===== config.mk =====
export PLATFORM = ihp-sg13g2
export DESIGN_NAME = uart_cmd_arbiter_flat
export DESIGN_NICKNAME = d
export VERILOG_FILES = /design/src/rtl/uart_cmd_arbiter_if.sv /design/src/rtl/uart_cmd_arbiter.sv /design/src/flat_wrapper.sv
export SDC_FILE = /design/constraint.sdc
export NUM_CORES = 1
export LEC_CHECK = 0
export BUFFER_PORTS_ARGS = -buffer_cell sg13g2_buf_2
export CAP_MARGIN = 10
export CORE_MARGIN = 20
export CORE_UTILIZATION = 30
export DETAILED_ROUTE_END_ITERATION = 8
export PLACE_DENSITY = 0.48
export SYNTH_ARGS = -nofsm -noshare
export SYNTH_HDL_FRONTEND = slang
export SYNTH_SLANG_ARGS = --single-unit

===== constraint.sdc =====
create_clock -name clk -period 1.88 [get_ports clk]
set_clock_uncertainty 0.1 [all_clocks]
set_input_delay 0.282 -clock clk [delete_from_list [all_inputs] [get_ports clk]]
set_output_delay 0.282 -clock clk [all_outputs]
set_load 0.05 [all_outputs]

===== src/rtl/uart_cmd_arbiter_if.sv =====
// Bundle between the host-side requesters, the arbiter and the UART command
// engine. The arbiter connects through the slave modport. The master modport
// is the view seen by the requesters and the engine.
//   requester side : req_valid/req_cmd/req_ready, rsp_valid/rsp_ready/rsp_data/rsp_status
//   engine side    : m_cmd_valid/m_cmd_data/m_cmd_ready, m_read_valid/m_read_data
//   status         : busy
interface uart_cmd_arbiter_if #(
  parameter int NUM_REQ    = 4,
  parameter int CMD_WIDTH  = 16,
  parameter int DATA_WIDTH = 8
);
  logic [NUM_REQ-1:0]           req_valid;
  logic [NUM_REQ*CMD_WIDTH-1:0] req_cmd;
  logic [NUM_REQ-1:0]           req_ready;
  logic [NUM_REQ-1:0]           rsp_valid;
  logic [NUM_REQ-1:0]           rsp_ready;
  logic [DATA_WIDTH-1:0]        rsp_data;
  logic [1:0]                   rsp_status;
  logic                         m_cmd_valid;
  logic [CMD_WIDTH-1:0]         m_cmd_data;
  logic                         m_cmd_ready;
  logic                         m_read_valid;
  logic [DATA_WIDTH-1:0]        m_read_data;
  logic                         busy;

  modport slave (
    input  req_valid, req_cmd, rsp_ready, m_cmd_ready, m_read_valid, m_read_data,
    output req_ready, rsp_valid, rsp_data, rsp_status, m_cmd_valid, m_cmd_data, busy
  );

  modport master (
    output req_valid, req_cmd, rsp_ready, m_cmd_ready, m_read_valid, m_read_data,
    input  req_ready, rsp_valid, rsp_data, rsp_status, m_cmd_valid, m_cmd_data, busy
  );
endinterface


===== src/rtl/uart_cmd_arbiter.sv =====
// Shares the single command port of the UART command engine between NUM_REQ
// requesters. Round-robin grant, one command in flight, and the response
// (read data + status) is routed back to the requester that was granted.
// Read parity failures show up as the engine going idle without a read_valid.
// A response timeout produces status 10 and the engine is then drained.
// Ports:
//   clk, rst_n : clock, asynchronous active-low reset
//   bus        : uart_cmd_arbiter_if.slave
//                requester handshake (req_*, rsp_*), engine port (m_*), busy
//
// state | meaning
// ARB   | idle, pick the next requester round-robin from ptr+1
// ISSUE | present latched command to the engine until accepted
// WAIT  | command running, capture read data, watch for idle or timeout
// RESP  | hold response to the granted requester until rsp_ready[id]
// DRAIN | after a timeout, wait for the engine to go idle, drop read data
module uart_cmd_arbiter #(
  parameter int NUM_REQ        = 4,
  parameter int CMD_WIDTH      = 16,
  parameter int DATA_WIDTH     = 8,
  parameter int TIMEOUT_CYCLES = 50000,
  parameter int CNT_W          = 16
) (
  input logic               clk,
  input logic               rst_n,
  uart_cmd_arbiter_if.slave bus
);
  localparam int PTR_W = (NUM_REQ > 1) ? $clog2(NUM_REQ) : 1;
  localparam logic [1:0] ST_OK      = 2'b00;
  localparam logic [1:0] ST_PARITY  = 2'b01;
  localparam logic [1:0] ST_TIMEOUT = 2'b10;

  typedef enum logic [2:0] {ARB, ISSUE, WAIT, RESP, DRAIN} state_t;

  state_t                state, state_nxt;
  logic [PTR_W-1:0]      ptr, id_q, winner, cand;
  logic                  found;
  logic [CMD_WIDTH-1:0]  cmd_q;
  logic [DATA_WIDTH-1:0] data_q;
  logic [1:0]            status_q;
  logic                  got_data, timed_out, timeout_hit, is_write;
  logic [CNT_W-1:0]      cnt;
  logic [CMD_WIDTH-1:0]  cmd_arr [NUM_REQ];

  for (genvar g = 0; g < NUM_REQ; g++) begin : g_cmd
    assign cmd_arr[g] = bus.req_cmd[g*CMD_WIDTH +: CMD_WIDTH];
  end

  assign is_write    = cmd_q[CMD_WIDTH-1];
  assign timeout_hit = (cnt == CNT_W'(TIMEOUT_CYCLES - 1));
  assign bus.busy    = (state != ARB);

  // Scan starts one past the last winner so the last winner has lowest priority.
  always_comb begin
    found  = 1'b0;
    winner = '0;
    cand   = '0;
    for (int k = 1; k <= NUM_REQ; k++) begin
      cand = PTR_W'((int'(ptr) + k) % NUM_REQ);
      if (!found && bus.req_valid[cand]) begin
        found  = 1'b1;
        winner = cand;
      end
    end
  end

  always_comb begin
    state_nxt       = state;
    bus.req_ready   = '0;
    bus.rsp_valid   = '0;
    bus.rsp_data    = '0;
    bus.rsp_status  = '0;
    bus.m_cmd_valid = 1'b0;
    bus.m_cmd_data  = '0;
    case (state)
      ARB: begin
        if (found) begin
          bus.req_ready[winner] = 1'b1;
          state_nxt = ISSUE;
        end
      end
      ISSUE: begin
        bus.m_cmd_valid = 1'b1;
        bus.m_cmd_data  = cmd_q;
        if (bus.m_cmd_ready) state_nxt = WAIT;
      end
      WAIT: begin
        // A read arriving in the expiry cycle beats the timeout.
        if (bus.m_cmd_ready) state_nxt = RESP;
        else if (timeout_hit && !bus.m_read_valid) state_nxt = RESP;
      end
      RESP: begin
        bus.rsp_valid[id_q] = 1'b1;
        bus.rsp_data        = data_q;
        bus.rsp_status      = status_q;
        if (bus.rsp_ready[id_q]) state_nxt = timed_out ? DRAIN : ARB;
      end
      DRAIN: begin
        if (bus.m_cmd_ready) state_nxt = ARB;
      end
      default: state_nxt = ARB;
    endcase
  end

  always_ff @(posedge clk or negedge rst_n) begin
    if (!rst_n) begin
      state     <= ARB;
      ptr       <= PTR_W'(NUM_REQ - 1);
      id_q      <= '0;
      cmd_q     <= '0;
      data_q    <= '0;
      status_q  <= ST_OK;
      got_data  <= 1'b0;
      timed_out <= 1'b0;
      cnt       <= '0;
    end else begin
      state <= state_nxt;
      case (state)
        ARB: begin
          if (found) begin
            ptr   <= winner;
            id_q  <= winner;
            cmd_q <= cmd_arr[winner];
          end
        end
        ISSUE: begin
          if (bus.m_cmd_ready) begin
            cnt       <= '0;
            got_data  <= 1'b0;
            data_q    <= '0;
            timed_out <= 1'b0;
          end
        end
        WAIT: begin
          cnt <= cnt + CNT_W'(1);
          if (bus.m_read_valid) begin
            data_q   <= bus.m_read_data;
            got_data <= 1'b1;
          end
          if (bus.m_cmd_ready) begin
            if (is_write) begin
              status_q <= ST_OK;
              data_q   <= '0;
            end else if (got_data || bus.m_read_valid) begin
              status_q <= ST_OK;
            end else begin
              status_q <= ST_PARITY;
              data_q   <= '0;
            end
          end else if (timeout_hit && !bus.m_read_valid) begin
            status_q  <= ST_TIMEOUT;
            data_q    <= '0;
            timed_out <= 1'b1;
          end
        end
        default: ;
      endcase
    end
  end
endmodule


===== src/flat_wrapper.sv =====
// flat-port wrapper written by rule: the top's interface ports become plain ports
module uart_cmd_arbiter_flat 
#(
  parameter int NUM_REQ        = 4,
  parameter int CMD_WIDTH      = 16,
  parameter int DATA_WIDTH     = 8,
  parameter int TIMEOUT_CYCLES = 50000,
  parameter int CNT_W          = 16
)
  (clk, rst_n, bus_req_valid, bus_req_cmd, bus_rsp_ready, bus_m_cmd_ready, bus_m_read_valid, bus_m_read_data, bus_req_ready, bus_rsp_valid, bus_rsp_data, bus_rsp_status, bus_m_cmd_valid, bus_m_cmd_data, bus_busy);
  uart_cmd_arbiter_if #(.NUM_REQ(NUM_REQ), .CMD_WIDTH(CMD_WIDTH), .DATA_WIDTH(DATA_WIDTH)) bus_i ();
  input logic clk;
  input logic rst_n;
  input wire logic [$bits(bus_i.req_valid)-1:0] bus_req_valid;
  input wire logic [$bits(bus_i.req_cmd)-1:0] bus_req_cmd;
  input wire logic [$bits(bus_i.rsp_ready)-1:0] bus_rsp_ready;
  input wire logic [$bits(bus_i.m_cmd_ready)-1:0] bus_m_cmd_ready;
  input wire logic [$bits(bus_i.m_read_valid)-1:0] bus_m_read_valid;
  input wire logic [$bits(bus_i.m_read_data)-1:0] bus_m_read_data;
  output wire logic [$bits(bus_i.req_ready)-1:0] bus_req_ready;
  output wire logic [$bits(bus_i.rsp_valid)-1:0] bus_rsp_valid;
  output wire logic [$bits(bus_i.rsp_data)-1:0] bus_rsp_data;
  output wire logic [$bits(bus_i.rsp_status)-1:0] bus_rsp_status;
  output wire logic [$bits(bus_i.m_cmd_valid)-1:0] bus_m_cmd_valid;
  output wire logic [$bits(bus_i.m_cmd_data)-1:0] bus_m_cmd_data;
  output wire logic [$bits(bus_i.busy)-1:0] bus_busy;
  assign bus_i.req_valid = bus_req_valid;
  assign bus_i.req_cmd = bus_req_cmd;
  assign bus_i.rsp_ready = bus_rsp_ready;
  assign bus_i.m_cmd_ready = bus_m_cmd_ready;
  assign bus_i.m_read_valid = bus_m_read_valid;
  assign bus_i.m_read_data = bus_m_read_data;
  assign bus_req_ready = bus_i.req_ready;
  assign bus_rsp_valid = bus_i.rsp_valid;
  assign bus_rsp_data = bus_i.rsp_data;
  assign bus_rsp_status = bus_i.rsp_status;
  assign bus_m_cmd_valid = bus_i.m_cmd_valid;
  assign bus_m_cmd_data = bus_i.m_cmd_data;
  assign bus_busy = bus_i.busy;
  uart_cmd_arbiter #(.NUM_REQ(NUM_REQ), .CMD_WIDTH(CMD_WIDTH), .DATA_WIDTH(DATA_WIDTH), .TIMEOUT_CYCLES(TIMEOUT_CYCLES), .CNT_W(CNT_W)) u_core (.clk(clk), .rst_n(rst_n), .bus(bus_i));
endmodule

==> results of run 1 <==
## sequential cells by signal, indices dropped and copies added (netlist names)
| signal | cells |
|---|---|
| u_core.timed_out | 1 |
| u_core.cmd_q | 16 |
| u_core.status_q | 2 |
| u_core.cnt | 16 |
| u_core.id_q | 2 |
| u_core.got_data | 1 |
| u_core.state | 3 |
| u_core.data_q | 8 |
| u_core.ptr | 2 |
## power groups by stage
stage                     clock, µW  sequential (µW)  combinational (µW)
final                           654             2110                2280
after CTS                       673             2110                2300
after global placement            0             2120                2280
after detailed placement          0             2120                2290
after global routing            716             2140                2490
after floorplan                   0             2060                1820
## critical path, delay by kind of cell (launching register included)
| family | cells | cell delay, ns |
|---|---|---|
| and+or+nand+nor | 3 | 0.51 |
| buffers and inverters | 2 | 0.35 |
| DFF | 1 | 0.24 |
## Yosys cell counts (3+ instances only)
cell	instances	area (µm²)
dfrbpq_1	51	2498
a21oi_1	40	362.9
nand2_1	36	261.3
and2_1	35	317.5
nor2_1	35	254.0
o21ai_1	28	254.0
mux2_1	19	344.7
a221oi_1	18	261.3
and4_1	17	246.8
nand2b_1	17	154.2
buf_2	14	127.0
inv_1	12	65.32
nand3_1	12	108.9
buf_4	10	145.2
nand2_2	9	97.98
buf_1	8	58.06
nor3_1	8	72.58
a21oi_2	7	101.6
a21o_1	5	63.50
buf_8	4	94.35
nand4_1	4	43.55
nor2_2	3	32.66
nor2b_1	3	27.22
nor4_1	3	32.66
nor4_2	3	65.32
xor2_1	3	43.55
## worst paths after layout
check,from,end,slack (ns),cells past startpoint
max,u_core.state[0],bus_rsp_data[1],0.21,5
min,bus_req_cmd[48],u_core.cmd_q[0],0.17,3
max reg2reg,u_core.state[0],u_core.data_q[6],0.29,6
min reg2reg,u_core.cnt[15],u_core.cnt[15],0.18,2
max in group asynchronous,rst_n,u_core.cnt[13],0.94,3
min in group asynchronous,rst_n,u_core.cmd_q[5],0.25,1
## logic make-up (layout without fill, tap and decap cells)
kind of cell	Yosys count	in the layout	share of synthesized area
muxes	19	19	0.05482
and+or+nand+nor	195	195	0.2931
xor gates and xnor gates	4	4	0.009233
buffers and inverters	48	188	0.07790
AOI/OAI and AO/OA	99	99	0.1676
DFF	51	51	0.3973
## layout make-up
cell class / instances / area share
inverters: 12 / 0.008691
flip-flops and latches: 51 / 0.3324
multi-input cells: 317 / 0.4392
clock buffers: 9 / 0.02825
repair buffers: 162 / 0.1878
clock inverters: 5 / 0.003621
## metal layers
metal,track usage,up-vias,routed length [µm]
Metal3,0.1119,20,7950
Metal4,0.0001328,2,52
Metal1,-,1771,-
Metal2,0.1433,1506,8050
Metal5,0,-,7
## per-stage QoR
stage               instances  hold WS (ns)  setup WS (ns)
finish                    556        0.1745         0.2139
global route              556        0.1563        0.09640
CTS                       556        0.1596         0.1628
detailed placement        542        0.1770         0.2419
global placement          542        0.1708         0.2746
floorplan                 416        0.1602         0.1441
==> reports/metrics.csv, run 1 <==
metric,value,unit
row cnt,37,
DRT Pass-1 Iters,4,
Arrival @ worst endpoint,1.28,ns
pin slew with the least headroom to its limit,0.5801,ns
Crit Path Class,reg -> out,
Antenna Nets Post-Route,0,
clock power share,0.130,
Routed Wire Length,16060,µm
Longest Clk Path Bufs,2,
Layout area overhead,19.50,%
Tightest Hold Check Type,in -> reg,
status,finished clean,
Port Buf Inserts,119,
"Seq/Total Area, Yosys",0.3973,
CTS tree,done,
area taken by multi-input logic gates,0.003300,mm²
share of post-route cells with drive strength above 1,0.2932,
leakage,0.8274,µW
DR DRC count,0,
register bit count reported by yosys,51,
crit-path max FO,8,
Core Region,0.02021,mm²
H-tree depth,3,
max-slew violations,0,
Worst Path Required,1.50,ns
most frequent CP cell,and2_1,
Layout Utilization,0.3719,
DPL Wire Length,12990,µm
First DRT Iteration DRCs,127,
final setup TNS,0,ns
Syn Area/Cell,15.12,µm²
setup violators final,0,
vias in the first global route,3595,
die area,0.03415,mm²
vias post-DR,3299,
crit end category,output port,
final hold vios,0,
Comb power frac,0.452,
# fillers,1334,
design area,0.007515,mm²
"slowest stage delay, CP",0.24,ns
DIE WIDTH,184.8,µm
Slew HR,0.7686,
Net Sw Frac,0.3722,
Synth Flop Type,dfrbpq_1,
IO Pins,120,
DP Area,0.007276,mm²
"commonest non-fill, non-tap cell in the layout",buf_2,
Flop pwr share,0.418,
PwrDens,671.1,mW/mm²
max-fanout violation count,0,
pin count of the biggest net entering global routing,9,
Post-Syn Instances,416,
peak supply drop,0.004179,V
hold-fix buffer count after cts,0,
worst-path cell chain,"nor2b_2, and2_1, buf_1, and2_1, buf_2",
Vias/cell,5.933,
Die Ht,184.8,µm
grt total ovfl,0,
Num CTS Buffers,9,
"Setup Fix Bufs, Post-CTS",0,
Max Clk Rate,0.6002,GHz
Well Taps,0,
antenna violations before repair,0,
Worst-Skew Late Latency,0.18,ns
# diodes,0,
unrepaired setup endpoints after global routing,no,
Syn. warnings,1,
GRT Overall Usage,0.06306,
Starting Density,0.3112,
Worst setup SP type,flip-flop,
"Reg clk slew, reported paths",0.03,ns
gpl congestion,0.6042,
total power,5043,µW
root buffer cell,buf_8,
clock sink count,51,
first-pass GRT wire length,24160,µm
nets@finish,637,
CTS resizes,0,
sw power,1877,µW
Internal Power,3165,µW
critical path's slowest cell,dfrbpq_1,
register area,0.002498,mm²
crit path time final,1.666,ns
most frequent cells in the layout,"buf_2, dfrbpq_1, a21oi_1",
syn_nets,500,
crit share post-route,0.8862,
WL per Instance,28.88,µm
Yosys cell types,35,
Synth Cell Area,0.006289,mm²
max cap viols,0,
(Power assumes the default switching activity.)
==> run 2: changes to the inputs <==
Settings changed: CORE_ASPECT_RATIO set to 2.
==> run 2 against run 1 <==
Net effect: hold slack gained 0.0020 ns; maximum frequency grew 0.31%; clock power shrank 2%; first-iteration DRC count shrank 7.9%; non-clock buffer count grew 3; critical path type unchanged; largest power group unchanged; highest routed layer is now Metal4.
==> reports/metrics.csv, run 2 (synthesized netlist as in run 1, its figures left out) <==
metric,value,unit,change
hold-fix buffer count after cts,0,,unchanged
leakage,0.8348,µW,+0.89%
unrepaired setup endpoints after global routing,no,,
nets@finish,640,,+0.47%
Longest Clk Path Bufs,2,,unchanged
root buffer cell,buf_8,,
Worst Path Required,1.50,ns,about the same
Max Clk Rate,0.6020,GHz,+0.31%
Metal4 global-route usage,0.004158,,+0.004025
# diodes,0,,unchanged
status,finished clean,,
pin slew with the least headroom to its limit,0.3000,ns,-0.2802 ns
H-tree depth,3,,unchanged
GRT Overall Usage,0.06578,,+0.002718
Starting Density,0.3085,,-0.002742
crit end category,output port,,
peak supply drop,0.01223,V,+190%
most frequent cells in the layout,"buf_2, dfrbpq_1, buf_1",,
crit-path max FO,8,,unchanged
clock sink count,51,,unchanged
GR Layer Usage Metal2,0.1600,,+0.01670
WL per Instance,29.46,µm,+2.0%
max-fanout violation count,0,,unchanged
DIE WIDTH,142.4,µm,-23%
First DRT Iteration DRCs,117,,-7.9%
total power,5031,µW,-0.24%
CTS resizes,0,,unchanged
crit path time final,1.661,ns,-0.005097 ns
crit share post-route,0.8835,,-0.002711
Tightest Hold Check Type,in -> reg,,
Arrival @ worst endpoint,1.28,ns,about the same
Core Region,0.02039,mm²,+0.89%
"Setup Fix Bufs, Post-CTS",0,,unchanged
Worst setup SP type,flip-flop,,
Metal3 usage,0.1054,,-0.006536
IO Pins,120,,unchanged
max cap viols,0,,unchanged
vias in the first global route,3631,,+1.0%
PwrDens,668.8,mW/mm²,-0.33%
CTS tree,done,,
Well Taps,0,,unchanged
leading registers by flop count,"u_core.cmd_q: 16 flops, u_core.cnt: 16 flops, u_core.data_q: 8 flops",,
row cnt,53,,+43%
setup violators final,0,,unchanged
final setup TNS,0,ns,unchanged
Crit Path Class,reg -> out,,
first-pass GRT wire length,24650,µm,+2.1%
Layout area overhead,19.62,%,about the same
"Reg clk slew, reported paths",0.03,ns,about the same
final hold vios,0,,unchanged
DRT Pass-1 Iters,4,,unchanged
Vias/cell,6.100,,+2.8%
Antenna Nets Post-Route,0,,unchanged
Worst-Skew Late Latency,0.18,ns,about the same
Routed Wire Length,16470,µm,+2.5%
Port Buf Inserts,119,,unchanged
DR DRC count,0,,unchanged
max-slew violations,0,,unchanged
share of post-route cells with drive strength above 1,0.2826,,-0.01052
"commonest non-fill, non-tap cell in the layout",buf_2,,
Die Ht,244.8,µm,+32%
vias post-DR,3410,,+3.4%
die area,0.03485,mm²,+2.1%
antenna violations before repair,0,,unchanged
grt total ovfl,0,,unchanged
Slew HR,0.8804,,+0.1117
Num CTS Buffers,9,,unchanged
gpl congestion,0.6242,,+3.3%
pin count of the biggest net entering global routing,9,,unchanged
Most Crowded Layer GR,Metal2,,
DPL Wire Length,13650,µm,+5.2%
[run 2: worst max-delay path: stages, from the launching register on]
cell	delay, ns
dfrbpq_1	0.22
buf_1	0.16
inv_1	0.09
and2_1	0.14
buf_1	0.19
and2_1	0.15
buf_2	0.15
[run 2: routing by layer]
metal,up-vias,routed length [µm]
Metal3,40,7667
Metal1,1782,-
Metal4,0,270
Metal2,1588,8529
Metal5,-,0
[run 2: cell type report]
type	instances	area, µm²
clock buffer	9	212.3
clock inverter	5	27.22
fill	1362	12860
inverter	12	65.32
multi-input combinational	317	3300
sequential	51	2498
timing repair buffer	165	1419
[run 2: worst paths after layout]
check                           cells after the start            start  slack, ns                 to
worst max-delay path                                6  u_core.state[1]       0.22  bus_m_cmd_data[7]
worst min-delay path                                3  bus_req_cmd[56]       0.18    u_core.cmd_q[8]
worst max register to register                      8  u_core.state[1]       0.31   u_core.data_q[4]
worst min register to register                      2   u_core.cnt[15]       0.19     u_core.cnt[15]
max in group asynchronous                           3            rst_n       0.96      u_core.cnt[8]
min in group asynchronous                           1            rst_n       0.25    u_core.cmd_q[9]
[run 2: where the power goes]
| part | total [µW] | switching, µW | internal, µW |
|---|---|---|---|
| Sequential | 2110 | 157 | 1950 |
| Clock | 644 | 283 | 360 |
| Combinational | 2280 | 1430 | 851 |
[run 2: through the flow]
stage / instances / cell area (µm²) / hold WS [ns] / utilization / setup WS (ns)
after floorplan: 416 / 6289 / 0.1602 / - / 0.1441
after global placement: 545 / 7283 / 0.1705 / 0.3572 / 0.2703
after detailed placement: 545 / 7283 / 0.1821 / 0.3572 / 0.2021
after CTS: 559 / 7523 / 0.1575 / 0.3690 / 0.1483
after global routing: 559 / 7523 / 0.1629 / 0.3690 / 0.01293
final: 559 / 7523 / 0.1765 / 0.3690 / 0.2190
==> run 3: changes to the inputs <==
--- a/config.mk
+++ b/config.mk
@@ -9,2 +9,4 @@
 export CAP_MARGIN = 10
+export CELL_PAD_IN_SITES_DETAIL_PLACEMENT = 0
+export CELL_PAD_IN_SITES_GLOBAL_PLACEMENT = 1
 export CORE_ASPECT_RATIO = 2
@@ -13,3 +15,3 @@
 export DETAILED_ROUTE_END_ITERATION = 8
-export PLACE_DENSITY = 0.48
+export PLACE_DENSITY = 0.6
 export SYNTH_ARGS = -nofsm -noshare
==> constraint.sdc (replaced) <==
create_clock -name clk -period 1.88 [get_ports clk]
set_clock_uncertainty 0.1 [all_clocks]
set_input_delay 0.094 -clock clk [delete_from_list [all_inputs] [get_ports clk]]
set_output_delay 0.094 -clock clk [all_outputs]
set_load 0.05 [all_outputs]
==> run 3 against run 2 <==
Net effect: clock power is essentially flat; highest routed layer unchanged; design area grew 3.6%; via count is essentially flat.
==> reports/metrics.csv, run 3 (synthesized netlist as in run 1, its figures left out) <==
metric,value,unit,change
first-pass GRT wire length,24720,µm,+0.26%
Top Metal Used,Metal4,,
CTS tree,done,,
"slowest stage delay, CP",0.25,ns,+0.03 ns
most frequent cells in the layout,"buf_2, dfrbpq_1, buf_1",,
Vias/cell,5.927,,-2.8%
crit share post-route,0.8857,,+0.002149
"Reg clk slew, reported paths",0.03,ns,about the same
GRT Overall Usage,0.06560,,-0.0001757
Longest Clk Path Bufs,2,,unchanged
Bufs and invs on worst path,3,,-1
pin count of the biggest net entering global routing,9,,unchanged
IO Pins,120,,unchanged
DR DRC count,0,,unchanged
First DRT Iteration DRCs,179,,+53%
crit path time final,1.665,ns,+0.004040 ns
clock sink count,51,,unchanged
antenna violations before repair,0,,unchanged
Starting Density,0.3085,,unchanged
"Setup Fix Bufs, Post-CTS",0,,unchanged
max-slew violations,0,,unchanged
Metal3 wire len,7588,µm,-1.0%
# fillers,1365,,+0.22%
Metal4 WL,236,µm,-13%
vias in the first global route,3606,,-0.69%
Die Ht,244.8,µm,unchanged
critical path's slowest cell,dfrbpq_1,,
root buffer cell,buf_8,,
"non-filler cells, final",575,,+2.9%
max-fanout violation count,0,,unchanged
crit end category,output port,,
pin slew with the least headroom to its limit,0.3694,ns,+0.06941 ns
Num CTS Buffers,9,,unchanged
# diodes,0,,unchanged
design area,0.007793,mm²,+3.6%
Routed Wire Length,16560,µm,+0.58%
Well Taps,0,,unchanged
final setup TNS,0,ns,unchanged
worst-path cell chain,"buf_1, nor2b_2, and2_1, buf_1, and2_1, buf_2",,
DRT Pass-1 Iters,4,,unchanged
Layout area overhead,23.92,%,
vias post-DR,3408,,-0.059%
nets@finish,656,,+2.5%
status,finished clean,,
setup violators final,0,,unchanged
Core Region,0.02039,mm²,unchanged
DPL Wire Length,13680,µm,+0.16%
"CP delay by family, top",buffers and inverters,,
max cap viols,0,,unchanged
wl on Metal2,8737,µm,+2.4%
leakage,0.8201,µW,-1.8%
peak supply drop,0.007544,V,-38%
WL per Instance,28.80,µm,-2.2%
gpl congestion,0.5874,,-5.9%
leading registers by flop count,"u_core.cmd_q: 16 flops, u_core.cnt: 16 flops, u_core.data_q: 8 flops",,
DP Area,0.007292,mm²,+0.12%
Port Buf Inserts,119,,unchanged
Arrival @ worst endpoint,1.47,ns,+0.19 ns
Slew HR,0.8527,,-0.02768
DIE WIDTH,142.4,µm,unchanged
placed cell count,545,,unchanged
unrepaired setup endpoints after global routing,no,,
grt total ovfl,0,,unchanged
crit-path max FO,8,,unchanged
H-tree depth,3,,unchanged
row cnt,53,,unchanged
Tightest Hold Check Type,in -> async,,
share of post-route cells with drive strength above 1,0.2783,,-0.004387
"commonest non-fill, non-tap cell in the layout",buf_2,,
Worst-Skew Late Latency,0.18,ns,about the same
Layout Utilization,0.3823,,+0.01326
Antenna Nets Post-Route,0,,unchanged
Worst setup SP type,flip-flop,,
CTS resizes,0,,unchanged
die area,0.03485,mm²,unchanged
PwrDens,651.2,mW/mm²,-2.6%
Crit Path Class,reg -> out,,
Worst Path Required,1.69,ns,+0.19 ns
final hold vios,0,,unchanged
Max Clk Rate,0.6006,GHz,-0.24%
[run 3: cell count changes in the layout (fill, tap and decap cells not counted), sizes merged]
cell,previous run,this run
dlygate4sd3,0,16
[run 3: final cells by class]
cell class | instances | area, µm² | share of cell area
inverters | 12 | 65.32 | 0.008382
clock buffers | 9 | 212.3 | 0.02724
flip-flops and latches | 51 | 2498 | 0.3206
clock inverters | 5 | 27.22 | 0.003492
repair buffers | 181 | 1689 | 0.2168
multi-input cells | 317 | 3300 | 0.4235
[run 3: final timing paths]
check / start / to / slack (ns) / cells after the start
setup / recovery: u_core.state[0] / bus_m_cmd_data[7] / 0.21 / 6
hold / removal: rst_n / u_core.cmd_q[3] / 0.008 / 1
setup reg to reg: u_core.state[0] / u_core.cmd_q[12] / 0.33 / 7
hold reg to reg: u_core.cnt[15] / u_core.cnt[15] / 0.18 / 2
max in group asynchronous: rst_n / u_core.state[1] / 1.19 / 3
min in group clk: bus_m_cmd_ready / u_core.status_q[1] / 0.02 / 2
[run 3: power by group]
| part | total, µW | internal [µW] | switching (µW) |
|---|---|---|---|
| clock network | 644 | 360 | 283 |
| registers | 2110 | 1950 | 164 |
| logic | 2320 | 880 | 1440 |
| total | 5070 | 3190 | 1880 |
[run 3: metrics by stage]
step                      power [µW]  worst slack (ns)  hold WS (ns)
after floorplan                 3876            0.4405       0.09101
after global placement          4423            0.3418        0.1694
after detailed placement        4440            0.3500        0.1707
after CTS                       5120            0.1533     0.0008024
after global routing            5388           0.02377      0.004320
final                           5075            0.2149      0.007836
[run 3: layer usage]
metal / vias to the layer above / global-route usage
Metal5: - / 0
Metal4: 0 / 0
Metal3: 49 / 0.1033
Metal2: 1539 / 0.1661
Metal1: 1820 / -
[run 3: repair_timing]
action	4_1_cts	5_1_grt
endpoints found under the setup margin	0	0
endpoints found under the hold margin	16	0
hold buffers	16	0
